<file path="config.mk">
export PLATFORM = asap7
export DESIGN_NAME = vga_timing_flat
export DESIGN_NICKNAME = d
export VERILOG_FILES = /design/src/rtl/vga_timing_if.sv /design/src/rtl/vga_timing.sv /design/src/flat_wrapper.sv
export SDC_FILE = /design/constraint.sdc
export NUM_CORES = 1
export LEC_CHECK = 0
export BUFFER_PORTS_ARGS = -buffer_cell BUFx3_ASAP7_75t_R
export CORE_ASPECT_RATIO = 1.75
export CORE_MARGIN = 1
export CORE_UTILIZATION = 51
export CORNER = WC
export CTS_CLUSTER_SIZE = 30
export DETAILED_ROUTE_END_ITERATION = 10
export PLACE_DENSITY = 0.87
export SLEW_MARGIN = 30
export SYNTH_ARGS = -nofsm -noshare
export SYNTH_HDL_FRONTEND = slang
export SYNTH_SLANG_ARGS = --single-unit
</file>
<file path="constraint.sdc">
# times in ps, capacitances in fF
create_clock -name clk -period 510 [get_ports clk]
set_input_delay 102 -clock clk [delete_from_list [all_inputs] [get_ports clk]]
set_output_delay 102 -clock clk [all_outputs]
set_load 3 [all_outputs]
</file>
<file path="src/rtl/vga_timing_if.sv">
// Raster bus between the VGA timing generator and its pixel-pipeline consumers.
// With VGA_LINE_IRQ_EN defined the bus also carries line_cmp / line_irq.
interface vga_timing_if #(
  parameter int CX = 10,
  parameter int CY = 10
);
  logic          en;
  logic [CX-1:0] h_count;
  logic [CY-1:0] v_count;
  logic          hsync;
  logic          vsync;
  logic          active;
  logic          line_start;
  logic          frame_start;
`ifdef VGA_LINE_IRQ_EN
  logic [CY-1:0] line_cmp;
  logic          line_irq;

  modport master (
    input  en, line_cmp,
    output h_count, v_count, hsync, vsync, active, line_start, frame_start, line_irq
  );

  modport slave (
    output en, line_cmp,
    input  h_count, v_count, hsync, vsync, active, line_start, frame_start, line_irq
  );
`else
  modport master (
    input  en,
    output h_count, v_count, hsync, vsync, active, line_start, frame_start
  );

  modport slave (
    output en,
    input  h_count, v_count, hsync, vsync, active, line_start, frame_start
  );
`endif
endinterface

</file>
<file path="src/rtl/vga_timing.sv">
// Parametrised VGA raster timing generator; counters and all flags share one register stage.
// Optional feature: define VGA_LINE_IRQ_EN to add the line-compare interrupt (line_cmp / line_irq).
module vga_timing #(
  parameter int H_ACTIVE = 640,
  parameter int H_FP     = 16,
  parameter int H_SYNC   = 96,
  parameter int H_BP     = 48,
  parameter int V_ACTIVE = 480,
  parameter int V_FP     = 10,
  parameter int V_SYNC   = 2,
  parameter int V_BP     = 33,
  parameter bit HS_POL   = 1'b0,
  parameter bit VS_POL   = 1'b0,
  parameter int CX       = 10,
  parameter int CY       = 10
) (
  input logic          clk,
  input logic          rst,
  vga_timing_if.master vif
);

  localparam int H_TOTAL = H_ACTIVE + H_FP + H_SYNC + H_BP;
  localparam int V_TOTAL = V_ACTIVE + V_FP + V_SYNC + V_BP;

  localparam logic [CX-1:0] H_LAST   = CX'(H_TOTAL - 1);
  localparam logic [CX-1:0] H_VIS    = CX'(H_ACTIVE);
  localparam logic [CX-1:0] HS_FIRST = CX'(H_ACTIVE + H_FP);
  localparam logic [CX-1:0] HS_LAST  = CX'(H_ACTIVE + H_FP + H_SYNC - 1);
  localparam logic [CY-1:0] V_LAST   = CY'(V_TOTAL - 1);
  localparam logic [CY-1:0] V_VIS    = CY'(V_ACTIVE);
  localparam logic [CY-1:0] VS_FIRST = CY'(V_ACTIVE + V_FP);
  localparam logic [CY-1:0] VS_LAST  = CY'(V_ACTIVE + V_FP + V_SYNC - 1);

  // A mode that does not fit the counter widths would silently alias lines/columns.
  if (longint'(H_TOTAL) > (longint'(1) << CX)) begin : g_cx_too_small
    $error("vga_timing: H_TOTAL does not fit in CX bits");
  end
  if (longint'(V_TOTAL) > (longint'(1) << CY)) begin : g_cy_too_small
    $error("vga_timing: V_TOTAL does not fit in CY bits");
  end

  function automatic logic hs_level(input logic [CX-1:0] h);
    return ((h >= HS_FIRST) && (h <= HS_LAST)) ? HS_POL : ~HS_POL;
  endfunction

  function automatic logic vs_level(input logic [CY-1:0] v);
    return ((v >= VS_FIRST) && (v <= VS_LAST)) ? VS_POL : ~VS_POL;
  endfunction

  function automatic logic is_active(input logic [CX-1:0] h, input logic [CY-1:0] v);
    return (h < H_VIS) && (v < V_VIS);
  endfunction

  logic          h_wrap;
  logic [CX-1:0] h_nxt;
  logic [CY-1:0] v_nxt;

  // NOTE: every always_comb output gets a default first so no path leaves it unassigned (no latch).
  always_comb begin
    h_wrap = (vif.h_count == H_LAST);
    h_nxt  = h_wrap ? '0 : vif.h_count + CX'(1);
    v_nxt  = vif.v_count;
    if (h_wrap) begin
      v_nxt = (vif.v_count == V_LAST) ? '0 : vif.v_count + CY'(1);
    end
  end

  // Flags are decoded from the next counts so they land in the same cycle as the counters.
  // NOTE: sequential state uses non-blocking assignments so all flops update from pre-edge values.
  always_ff @(posedge clk or posedge rst) begin
    if (rst) begin
      vif.h_count     <= '0;
      vif.v_count     <= '0;
      vif.hsync       <= hs_level('0);
      vif.vsync       <= vs_level('0);
      vif.active      <= is_active('0, '0);
      vif.line_start  <= 1'b1;
      vif.frame_start <= 1'b1;
    end else if (vif.en) begin
      vif.h_count     <= h_nxt;
      vif.v_count     <= v_nxt;
      vif.hsync       <= hs_level(h_nxt);
      vif.vsync       <= vs_level(v_nxt);
      vif.active      <= is_active(h_nxt, v_nxt);
      vif.line_start  <= (h_nxt == '0);
      vif.frame_start <= (h_nxt == '0) && (v_nxt == '0);
    end
  end

`ifdef VGA_LINE_IRQ_EN
  // line_cmp is only looked at on the h wrap; values >= V_TOTAL never match v_nxt.
  always_ff @(posedge clk or posedge rst) begin
    if (rst) begin
      vif.line_irq <= 1'b0;
    end else if (vif.en) begin
      vif.line_irq <= h_wrap && (v_nxt == vif.line_cmp);
    end
  end
`endif

endmodule

</file>
<file path="src/flat_wrapper.sv">
// flat-port wrapper written by rule: the top's interface ports become plain ports
module vga_timing_flat 
#(
  parameter int H_ACTIVE = 640,
  parameter int H_FP     = 16,
  parameter int H_SYNC   = 96,
  parameter int H_BP     = 48,
  parameter int V_ACTIVE = 480,
  parameter int V_FP     = 10,
  parameter int V_SYNC   = 2,
  parameter int V_BP     = 33,
  parameter bit HS_POL   = 1'b0,
  parameter bit VS_POL   = 1'b0,
  parameter int CX       = 10,
  parameter int CY       = 10
)
  (clk, rst, vif_en, vif_h_count, vif_v_count, vif_hsync, vif_vsync, vif_active, vif_line_start, vif_frame_start);
  vga_timing_if #(.CX(CX), .CY(CY)) vif_i ();
  input logic clk;
  input logic rst;
  input wire logic [$bits(vif_i.en)-1:0] vif_en;
  output wire logic [$bits(vif_i.h_count)-1:0] vif_h_count;
  output wire logic [$bits(vif_i.v_count)-1:0] vif_v_count;
  output wire logic [$bits(vif_i.hsync)-1:0] vif_hsync;
  output wire logic [$bits(vif_i.vsync)-1:0] vif_vsync;
  output wire logic [$bits(vif_i.active)-1:0] vif_active;
  output wire logic [$bits(vif_i.line_start)-1:0] vif_line_start;
  output wire logic [$bits(vif_i.frame_start)-1:0] vif_frame_start;
  assign vif_i.en = vif_en;
  assign vif_h_count = vif_i.h_count;
  assign vif_v_count = vif_i.v_count;
  assign vif_hsync = vif_i.hsync;
  assign vif_vsync = vif_i.vsync;
  assign vif_active = vif_i.active;
  assign vif_line_start = vif_i.line_start;
  assign vif_frame_start = vif_i.frame_start;
  vga_timing #(.H_ACTIVE(H_ACTIVE), .H_FP(H_FP), .H_SYNC(H_SYNC), .H_BP(H_BP), .V_ACTIVE(V_ACTIVE), .V_FP(V_FP), .V_SYNC(V_SYNC), .V_BP(V_BP), .HS_POL(HS_POL), .VS_POL(VS_POL), .CX(CX), .CY(CY)) u_core (.clk(clk), .rst(rst), .vif(vif_i));
endmodule
</file>
### Word-level counts from Yosys, hierarchy flattened

Cells that the tools add are included.

* bits in registers: 25
* output and inout port bits: 25
* word-level logic and storage cells: 28

* add/subtract/negate cells: 2
* $lt $le $gt $ge: 6
* equal/unequal tests: 2
* mux-type cells: 5
* reductions and logical operators: 6

Operators by type and width (count)
* $mux 10: 3
* $add 10x1->10 const B: 2
* $eq 10x10->1 const B: 2
* $logic_not 10->1: 2
* $ge 10x10->1 const B: 1
* $ge 10x9->1 const B: 1
* $le 10x10->1 const B: 1
* $le 10x9->1 const B: 1
* $lt 10x10->1 const B: 1
* $lt 10x9->1 const B: 1
* $logic_and 1x1->1: 4
* $mux 1: 2

### Depth between registers and ports, before layout

Gate-level depths: netlist of the first run.

* depth after elaboration: 6
* gate-level depth with buffers: 9
* mapped depth without buffers: 6

### Worst setup path after synthesis of the first run

No wires, ideal clock.

* path kind: flip-flop to flip-flop
* start: register, netlist name u_core.vif.h_count[4]
* end: register, netlist name u_core.vif.active
* library setup time: 10.9 ps
* arrival time: 548.3 ps
* required time: 499.1 ps
* setup slack: -49.2 ps
* stages on the path, launching flop included: 9
* path buffers: 2
* cell sequence: DFFASRHQNx1 -> OR5x1 -> OR5x1 -> BUFx3 -> OR4x1 -> OA211x2 -> OR3x1 -> AO32x1 -> BUFx3

* word-level cells in the longest chain between the ends: 4
* elaborated cells between the ends (all ways): 7
* those cells by class: add/sub (1); order compare (2); eq/ne (1); mux (2); reduce/logical (1)

Ends and longest elaborated chain
* $add 10x1->10 / $eq 10x10->1 (equally long branches): RTL line vga_timing.sv:61, vga_timing.sv:60
* $mux 10, on equally long branches: RTL line vga_timing.sv:61, vga_timing.sv:63
* $lt 10x10->1 / $lt 10x9->1 (equally long branches): RTL line vga_timing.sv:51 `return (h < H_VIS) && (v < V_VIS);`
* $logic_and 1x1->1 (*): RTL line vga_timing.sv:51

Mark *: on every way between the ends. The rest lies on a longest branch, timed or not.
A chain may end at the register's enable or synchronous reset.

### Worst setup path after layout of the first run

* start: register, netlist name u_core.vif.h_count[4]
* end: register, netlist name u_core.vif.vsync

* word-level cells in the longest chain between the ends: 5
* elaborated cells between the ends (all ways): 6
* those cells by class: order compare (2); eq/ne (1); mux (2); reduce/logical (1)

Ends and longest elaborated chain
* $eq 10x10->1 (*): RTL line vga_timing.sv:60 `h_wrap = (vif.h_count == H_LAST);`
* $mux 10 (*): RTL line vga_timing.sv:63 `if (h_wrap) begin`
* $ge 10x9->1 / $le 10x9->1 (equally long branches): RTL line vga_timing.sv:47 `return ((v >= VS_FIRST) && (v <= VS_LAST)) ? VS_POL : ~VS_POL;`
* $logic_and 1x1->1 (*): RTL line vga_timing.sv:47
* $mux 1 (*): RTL line vga_timing.sv:47

Marks and branches as above.

==> metrics, run 1 <==
Final Net Count 257; setup ws final 3.689 ps; relative slew slack 69.62%; sequential fraction of the synthesis area 40.47%; Post-Synthesis Cells 175; Reg clk slew, reported paths 74 ps; top cell type's share of synthesized area 40.47%; commonest non-fill, non-tap cell in the layout BUFx2; crit share post-route 99.28%; Crit path required time 600 ps; routed length on M2 143 um; top cells by area, synth DFFASRHQNx1, XNOR2x2, INVx1, OR3x1, OA21x2; first-pass GRT wire length 792 um; final core utilization 70.58%; Max-cap violations 0; Crit Path Class reg2reg; Ports 28; CTS tree built; drt via density 5.880; status complete, no violations; GRT overflow 0; share of cells above drive strength 1 40.71%; #FFs+latches synth 25; Crit. End Element register; M2 Resource Use GR 14.05%; # rows 32; vias in the first global route 1769; largest net degree at the start of global routing 16; GRT Util Overall 7.939%; DP Wirelength 399.6 um; fillers 220; Final Wtd Congestion 0.5537; die area 78.09 um2; RSZ-0062 raised after global routing true; Slew Limit Fails 0; synthesized area 23.42 um2; # setup viols final 0; total CTS buffers 3; post-place setup slack -15.01 ps; first-pass detailed-route iteration total 2; initial DRC count 29; crit-path max FO 6; dominant cell type by area after synthesis DFFASRHQNx1; f_max 1975 MHz; syn_area_per_cell 0.1338 um2; CTS Buffer Depth 2; power after layout 0.0002306 W; GR Util M4 1.783%; Startpoint Class register; H-tree depth 1; GR Util M3 18.75%; Hold WC Path Type in2async; worst skew pair latency 80 ps; Sink Count 25; FF+latch area 9.477 um2; synthesis-to-layout area growth 32.19%; via count 1864; Synth Flop Type DFFASRHQNx1; Final Hold Viols 0; CTS root buf BUFx2; Pleak 332.9 nW; Pwr per Cell Area 7449 nW/um2; critical path arrival 596 ps; wire per inst 1.521 um; worst-margin pin slew 97.21 ps; Final min period 506.3 ps; initial core utilization 53.39%; final WL 482 um; most frequent cells in the layout BUFx2, BUFx3, INVx1, DFFASRHQNx1, TIEHIx1; Die Y 10.96 um; grt peak-use layer M3; CORE AREA 43.86 um2; Setup TNS 0 ps; async set or reset register ratio after synthesis 100.0%; VDD IR-drop max 2.483 mV; Max Clock Skew 10.87 ps; IO Port Bufs 27; ant diodes 0; Distinct cells, synth 30; WL M3 285 um; die width 7.122 um; synth warn 1; area of the multi-input gates 11.78 um2; Routed Antenna Nets 0; Remaining DRCs 0; M4 wire length 32 um
==> synth_stat cells (all sizes together), types with 2 or more instances <==
library cell  count
AND2              4
AND3              5
AND4              3
AND5              4
AO21              6
AOI21             3
AOI211            2
BUF              12
DFFASRHQN        25
INV              30
NAND2             8
NOR2              8
NOR3              2
OA21              8
OA211             4
OAI21             7
OR2               5
OR3              12
OR4               6
OR5               5
XNOR2            10
==> state kept, by name, indices dropped and copies added (netlist names) <==
name,cells
u_core.vif.active,1
u_core.vif.v_count,10
u_core.vif.hsync,1
u_core.vif.line_start,1
u_core.vif.h_count,10
u_core.vif.frame_start,1
u_core.vif.vsync,1
==> where the power goes <==
group	leakage [nW]	switching [W]	internal [W]
sequential	65.0	0.0000103	0.0000622
clock	4.24	0.0000149	0.00000567
combinational	264	0.0000729	0.0000643
total	333	0.0000981	0.000132
==> routing by layer <==
layer | part of all wire (%) | up-vias
M3 | 59 | 107
M7 | 0 | -
M6 | 0 | 0
M1 | - | 723
M4 | 6.6 | 21
M2 | 30 | 1013
M5 | 4.1 | 0
==> area by class of cell <==
cell class                      instances  area share [%]
Sequential cell                        25           30.62
Inverter                               30           4.286
Clock buffer                            3          0.7065
Multi-Input combinational cell        107           38.06
Tap cell                               64           6.029
Timing Repair Buffer                   62           16.49
Clock inverter                          1          0.2826
Tie cell                               25           3.533
==> stage by stage <==
step	instance area (um2)	std cells	hold WS, ps
finish	30.95	317	26.24
global route	30.95	317	26.73
CTS	30.79	315	27.81
detailed placement	30.37	310	102.0
global placement	30.14	308	98.94
floorplan	24.48	199	90.71
==> what timing repair did <==
| action | CTS | global route |
|---|---|---|
| pin swaps | 2 | 5 |
| gates resized for setup | 2 | 1 |
| endpoints found under the setup margin | 4 | 3 |
| setup buffers | 2 | 2 |
| hold buffers | 0 | 0 |
==> critical path, stage by stage (launching register included) <==
cell and delay [ps]:
DFFASRHQNx1 107, OR5x1 81, OR5x1 89, OR4x1 64, OA211x2 68, OR5x1 68, OA22x2 41
==> kinds of logic after synthesis <==
family	count (synthesis)	share of synthesized area, %
XOR/XNOR	10	6.849
AND/OR/NAND/NOR	62	25.53
buffers and inverters	42	9.527
AO/OA/AOI/OAI	35	17.43
flip-flops	25	40.47
other	1	0.1868
==> worst paths after layout <==
kind,start,end,slack [ps],cells after the start
worst min register to register,u_core.vif.v_count[9]$_DFFE_PP0P_,u_core.vif.v_count[9]$_DFFE_PP0P_,99,1
max in group asynchronous,rst,u_core.vif.frame_start$_DFFE_PP1P_,353,4
min in group clk,vif_en,u_core.vif.v_count[0]$_DFFE_PP0P_,82,4
worst min-delay path,rst,u_core.vif.line_start$_DFFE_PP1P_,26,2
worst max-delay path,u_core.vif.h_count[4]$_DFFE_PP0P_,u_core.vif.vsync$_DFFE_PP1P_,4,6
worst max register to register,u_core.vif.h_count[4]$_DFFE_PP0P_,u_core.vif.vsync$_DFFE_PP1P_,4,6
Note: power is estimated with default switching activity, not from simulation.
==> run 2, diff against run 1 <==
--- a/config.mk
+++ b/config.mk
@@ -5,14 +5,14 @@
 export SDC_FILE = /design/constraint.sdc
 export NUM_CORES = 1
 export LEC_CHECK = 0
-export BUFFER_PORTS_ARGS = -buffer_cell BUFx3_ASAP7_75t_R
 export CORE_ASPECT_RATIO = 1.75
 export CORE_MARGIN = 1
-export CORE_UTILIZATION = 51
+export CORE_UTILIZATION = 60
 export CORNER = WC
 export CTS_CLUSTER_SIZE = 30
 export DETAILED_ROUTE_END_ITERATION = 10
-export PLACE_DENSITY = 0.87
+export DONT_BUFFER_PORTS = 1
+export PLACE_DENSITY = 0.88
 export SLEW_MARGIN = 30
 export SYNTH_ARGS = -nofsm -noshare
 export SYNTH_HDL_FRONTEND = slang
==> constraint.sdc (replaced) <==
# times in ps, capacitances in fF
create_clock -name clk -period 550 [get_ports clk]
set_input_delay 110 -clock clk [delete_from_list [all_inputs] [get_ports clk]]
set_output_delay 110 -clock clk [all_outputs]
set_load 3 [all_outputs]
==> run 2 against run 1 <==
Effect of this change: sequential power fell by 5.6%; critical path depth did not move; non-clock buffer count fell by 39; global-route usage rose by 0.071 points; power fell by 19%; largest power group unchanged; count of clock-buffer cells in the layout did not move; sequential share of layout area rose by 4.0 points; worst hold slack improved by 0.47 ps; critical path type unchanged.
==> metrics, run 2 (same netlist as run 1, synthesis figures left out) <==
dpl cells 266; Cell Count, Final, Fillers Out 274; Sink Count 25; CORE AREA 37.62 um2; status complete, no violations; via count 1716; RR Startpoint u_core.vif.h_count[4]$_DFFE_PP0P_; post-place setup slack 8.653 ps; VDD IR-drop max 2.994 mV; worst-margin pin slew 211.3 ps; first-pass detailed-route iteration total 2; setup ws final 7.873 ps; most frequent cells in the layout INVx1, DFFASRHQNx1, TIEHIx1, BUFx2, OR3x1; initial core utilization 62.25%; wire per inst 1.668 um; commonest non-fill, non-tap cell in the layout INVx1; Routed Antenna Nets 0; synthesis-to-layout area growth 16.94%; IO Port Bufs 0; vias in the first global route 1542; CTS Hold Buffers Added 0; GRT overflow 0; die width 6.722 um; crit share post-route 98.57%; crit-path max FO 7; ant diodes 0; total CTS buffers 3; # rows 30; Max-cap violations 0; Crit path required time 625 ps; DP Wirelength 370 um; Startpoint Class register; launch point of the worst hold path vif_en; Crit. End Element register; Largest regs u_core.vif.h_count: 10 flops, u_core.vif.v_count: 10 flops; Final Wtd Congestion 0.5498; Die Y 10.26 um; CTS tree built; M4 wire length 45 um; Final Hold Viols 0; Hold WC Path Type in2reg; die area 68.99 um2; # setup viols final 0; routed length on M2 128 um; Final min period 542.1 ps; largest net degree at the start of global routing 18; WL M3 267 um; GRT Util Overall 8.010%; Critical Path Start u_core.vif.h_count[4]$_DFFE_PP0P_; Crit Path Class reg2reg; critical path arrival 617 ps; CTS root buf BUFx2; Final Net Count 218; Remaining DRCs 0; initial DRC count 61; first-pass GRT wire length 701 um; worst skew pair latency 77 ps; Slew Limit Fails 0; share of cells above drive strength 1 28.97%; relative slew slack 33.96%; Pwr per Cell Area 6850 nW/um2; CTS Buffer Depth 2; f_max 1845 MHz; H-tree depth 1; Pleak 258.2 nW; Setup TNS 0 ps; Ports 28; final WL 457 um; Max Clock Skew 10.45 ps; Reg clk slew, reported paths 73 ps; drt via density 6.263
==> run 2: timing repair <==
| action | CTS | global route |
|---|---|---|
| setup buffers | 0 | 4 |
| resized for setup | 1 | 1 |
| endpoints found under the setup margin | 1 | 2 |
| pin swaps | 0 | 3 |
==> run 2: layout make-up <==
cell class	count	area, um2
Multi-Input combinational cell	107	11.66
Fill cell	199	10.24
Sequential cell	25	9.477
Timing Repair Buffer	23	1.764
Tap cell	60	1.750
Inverter	30	1.327
Tie cell	25	1.094
Clock buffer	3	0.2187
Clock inverter	1	0.08748
==> run 2: final timing paths <==
kind	endpoint	slack (ps)	cells past startpoint
worst min register to register	u_core.vif.v_count[9]$_DFFE_PP0P_	97	1
worst min-delay path	u_core.vif.hsync$_DFFE_PP1P_	27	1
worst max-delay path	u_core.vif.vsync$_DFFE_PP1P_	8	6
min in group asynchronous	u_core.vif.v_count[9]$_DFFE_PP0P_	38	1
max in group asynchronous	u_core.vif.v_count[2]$_DFFE_PP0P_	360	2
worst max register to register	u_core.vif.vsync$_DFFE_PP1P_	8	6
==> run 2: metrics by stage <==
stage / cell area, um2 / hold slack [ps] / utilization [%] / power [W]
3_5_place_dp: 26.70 / 99.68 / 70.97 / 0.0001673
2_1_floorplan: 24.48 / 90.71 / - / 0.0001515
4_1_cts: 27.02 / 27.12 / 71.82 / 0.0001852
6_report: 27.38 / 26.70 / 72.79 / 0.0001876
3_3_place_gp: 26.70 / 97.08 / 70.97 / 0.0001652
5_1_grt: 27.38 / 20.36 / 72.79 / 0.0001936
==> run 2: layer usage <==
layer	share of wire, %	global-route usage, %
M3	58	19.07
M6	0	0
M2	28	13.77
M5	3.3	2.169
M4	9.8	3.097
M7	0	0
==> run 2: power by group <==
part	switching (W)	leakage (nW)	total (W)	internal [W]
combinational	0.0000599	189	0.000100	0.0000404
sequential	0.0000107	65.0	0.0000685	0.0000577
clock	0.0000134	4.24	0.0000186	0.00000524
total	0.0000840	258	0.000188	0.000103
==> run 2: worst max-delay path, stage by stage, from the launching register on <==
cell and delay (ps):
DFFASRHQNx1 107, OR5x1 82, OR5x1 105, OR4x1 62, OA211x2 62, OR5x1 77, OA22x2 44
==> run 3, diff against run 2 <==
==> constraint.sdc (replaced) <==
# times in ps, capacitances in fF
create_clock -name clk -period 550 [get_ports clk]
set_input_delay 27.5 -clock clk [delete_from_list [all_inputs] [get_ports clk]]
set_output_delay 27.5 -clock clk [all_outputs]
set_load 3 [all_outputs]
==> run 3 against run 2 <==
Effect of this change: die area did not move; flip-flop and latch count did not move; worst hold slack got worse by 20 ps; largest cell class unchanged; wire length rose by 6.3%; register-to-register slack improved by 4 ps.
==> metrics, run 3 (same netlist as run 1, synthesis figures left out) <==
reg2reg path depth 7; Largest regs u_core.vif.h_count: 10 flops, u_core.vif.v_count: 10 flops; Comb power frac 53.1%; Slew Limit Fails 0; Reg clk slew, reported paths 72 ps; ant diodes 0; die area 68.99 um2; area of the multi-input gates 11.66 um2; setup ws final 11.40 ps; Final Hold Viols 0; worst skew pair latency 78 ps; Pleak 254.1 nW; largest net degree at the start of global routing 18; Max Clock Skew 9.533 ps; launch point of the worst hold path vif_en; CTS root buf BUFx2; first-pass detailed-route iteration total 3; Crit Path Class reg2reg; Crit path required time 627 ps; Routed Antenna Nets 0; Die Y 10.26 um; IO Port Bufs 0; Sw Pwr 0.00008581 W; Crit. End Element register; final core utilization 72.79%; WHS Endpoint u_core.vif.line_start$_DFFE_PP1P_; worst-margin pin slew 216.7 ps; total CTS buffers 3; via count 1734; Final min period 538.6 ps; routed length on M2 125 um; die width 6.722 um; Startpoint Class register; wire per inst 1.767 um; synthesis-to-layout area growth 16.94%; relative slew slack 32.29%; fillers 189; critical path arrival 616 ps; Sink Count 25; hold depth 2; post-place setup slack 13.79 ps; Pwr per Cell Area 6871 nW/um2; vias in the first global route 1653; most frequent cells in the layout INVx1, BUFx2, DFFASRHQNx1, TIEHIx1, OR3x1; Remaining DRCs 0; CORE AREA 37.62 um2; Cell Count, Final, Fillers Out 275; final WL 486 um; RR Startpoint u_core.vif.h_count[3]$_DFFE_PP0P_; Power Internal 0.0001021 W; crit share post-route 97.93%; RSZ-0062 raised after global routing false; switching portion of total power 45.61%; crit-path max FO 11; share of cells above drive strength 1 29.30%; H-tree depth 1; initial core utilization 62.25%; CTS Buffer Depth 2; Final Net Count 219; reg2reg setup slack 11 ps; f_max 1857 MHz; DP Wirelength 387 um; dpl cells 264; WL M3 292 um; Ports 28; Hold WC Path Type in2reg; GRT Util Overall 8.841%; VDD IR-drop max 2.518 mV; GRT overflow 0; drt via density 6.305; FF+latch area 9.477 um2; CTS tree built; Final Wtd Congestion 0.5498; clock share of power 10.1%; first-pass GRT wire length 776 um; sequential share of power 36.8%; Max-cap violations 0; # setup viols final 0; status complete, no violations; worst flop-to-flop path endpoint u_core.vif.vsync$_DFFE_PP1P_; # rows 30; M4 wire length 53 um; Hold Slack 7.144 ps; commonest non-fill, non-tap cell in the layout INVx1; initial DRC count 17
-- run 3: cell count changes in the layout (fill, tap and decap cells not counted), sizes merged --
cell / change
BUF: +1
-- run 3: routing by layer --
metal	GRT usage [%]	share of wire, %	vias up
M3	20.84	60	127
M6	0	0	0
M5	2.286	2.9	0
M1	-	-	647
M7	0	0	-
M2	16.24	26	943
M4	2.718	11	17
-- run 3: power groups by stage --
| stage | logic (W) | registers, W | clock network, W |
|---|---|---|---|
| 2_1_floorplan | 0.0000811 | 0.0000704 | 0 |
| 3_3_place_gp | 0.0000946 | 0.0000698 | 0 |
| 3_5_place_dp | 0.0000971 | 0.0000703 | 0 |
| 4_1_cts | 0.0000984 | 0.0000691 | 0.0000188 |
| 5_1_grt | 0.000104 | 0.0000699 | 0.0000197 |
| 6_report | 0.000100 | 0.0000692 | 0.0000189 |
-- run 3: worst max-delay path, stage by stage (launching register included) --
cell         delay, ps
DFFASRHQNx1        114
OR5x1               78
OR5x1               94
BUFx3               54
OA21x2              45
OR2x2               40
OR5x1               67
OA22x2              44
-- run 3: stage by stage --
stage	power [W]	instance area (um2)	TNS (ps)
floorplan	0.0001515	24.48	-7.808
global placement	0.0001644	26.55	0
detailed placement	0.0001674	26.55	0
CTS	0.0001862	27.29	0
global route	0.0001933	27.38	0
finish	0.0001881	27.38	0
-- run 3: cell type report --
type / count / area share (%)
multi-input combinational: 107 / 42.60
sequential: 25 / 34.61
clock inverter: 1 / 0.3195
timing repair buffer: 24 / 6.443
tie: 25 / 3.994
inverter: 30 / 4.846
clock buffer: 3 / 0.7987
tap: 60 / 6.390
-- run 3: timing repair --
item,in CTS,in global routing
gates resized for setup,0,1
endpoints found under the setup margin,0,2
hold endpoints to repair,29,0
hold buffers,6,0
setup buffers,0,1
-- run 3: how the worst max path moves through the flow --
stage | start | end | depth (start not counted)
final | u_core.vif.h_count[3]$_DFFE_PP0P_ | u_core.vif.vsync$_DFFE_PP1P_ | 7
after CTS | u_core.vif.h_count[3]$_DFFE_PP0P_ | u_core.vif.vsync$_DFFE_PP1P_ | 7
after global routing | u_core.vif.h_count[3]$_DFFE_PP0P_ | u_core.vif.vsync$_DFFE_PP1P_ | 7
after global placement | u_core.vif.h_count[3]$_DFFE_PP0P_ | u_core.vif.vsync$_DFFE_PP1P_ | 7
after detailed placement | u_core.vif.h_count[3]$_DFFE_PP0P_ | u_core.vif.vsync$_DFFE_PP1P_ | 7
after floorplan | u_core.vif.h_count[4]$_DFFE_PP0P_ | u_core.vif.active$_DFFE_PP1P_ | 8
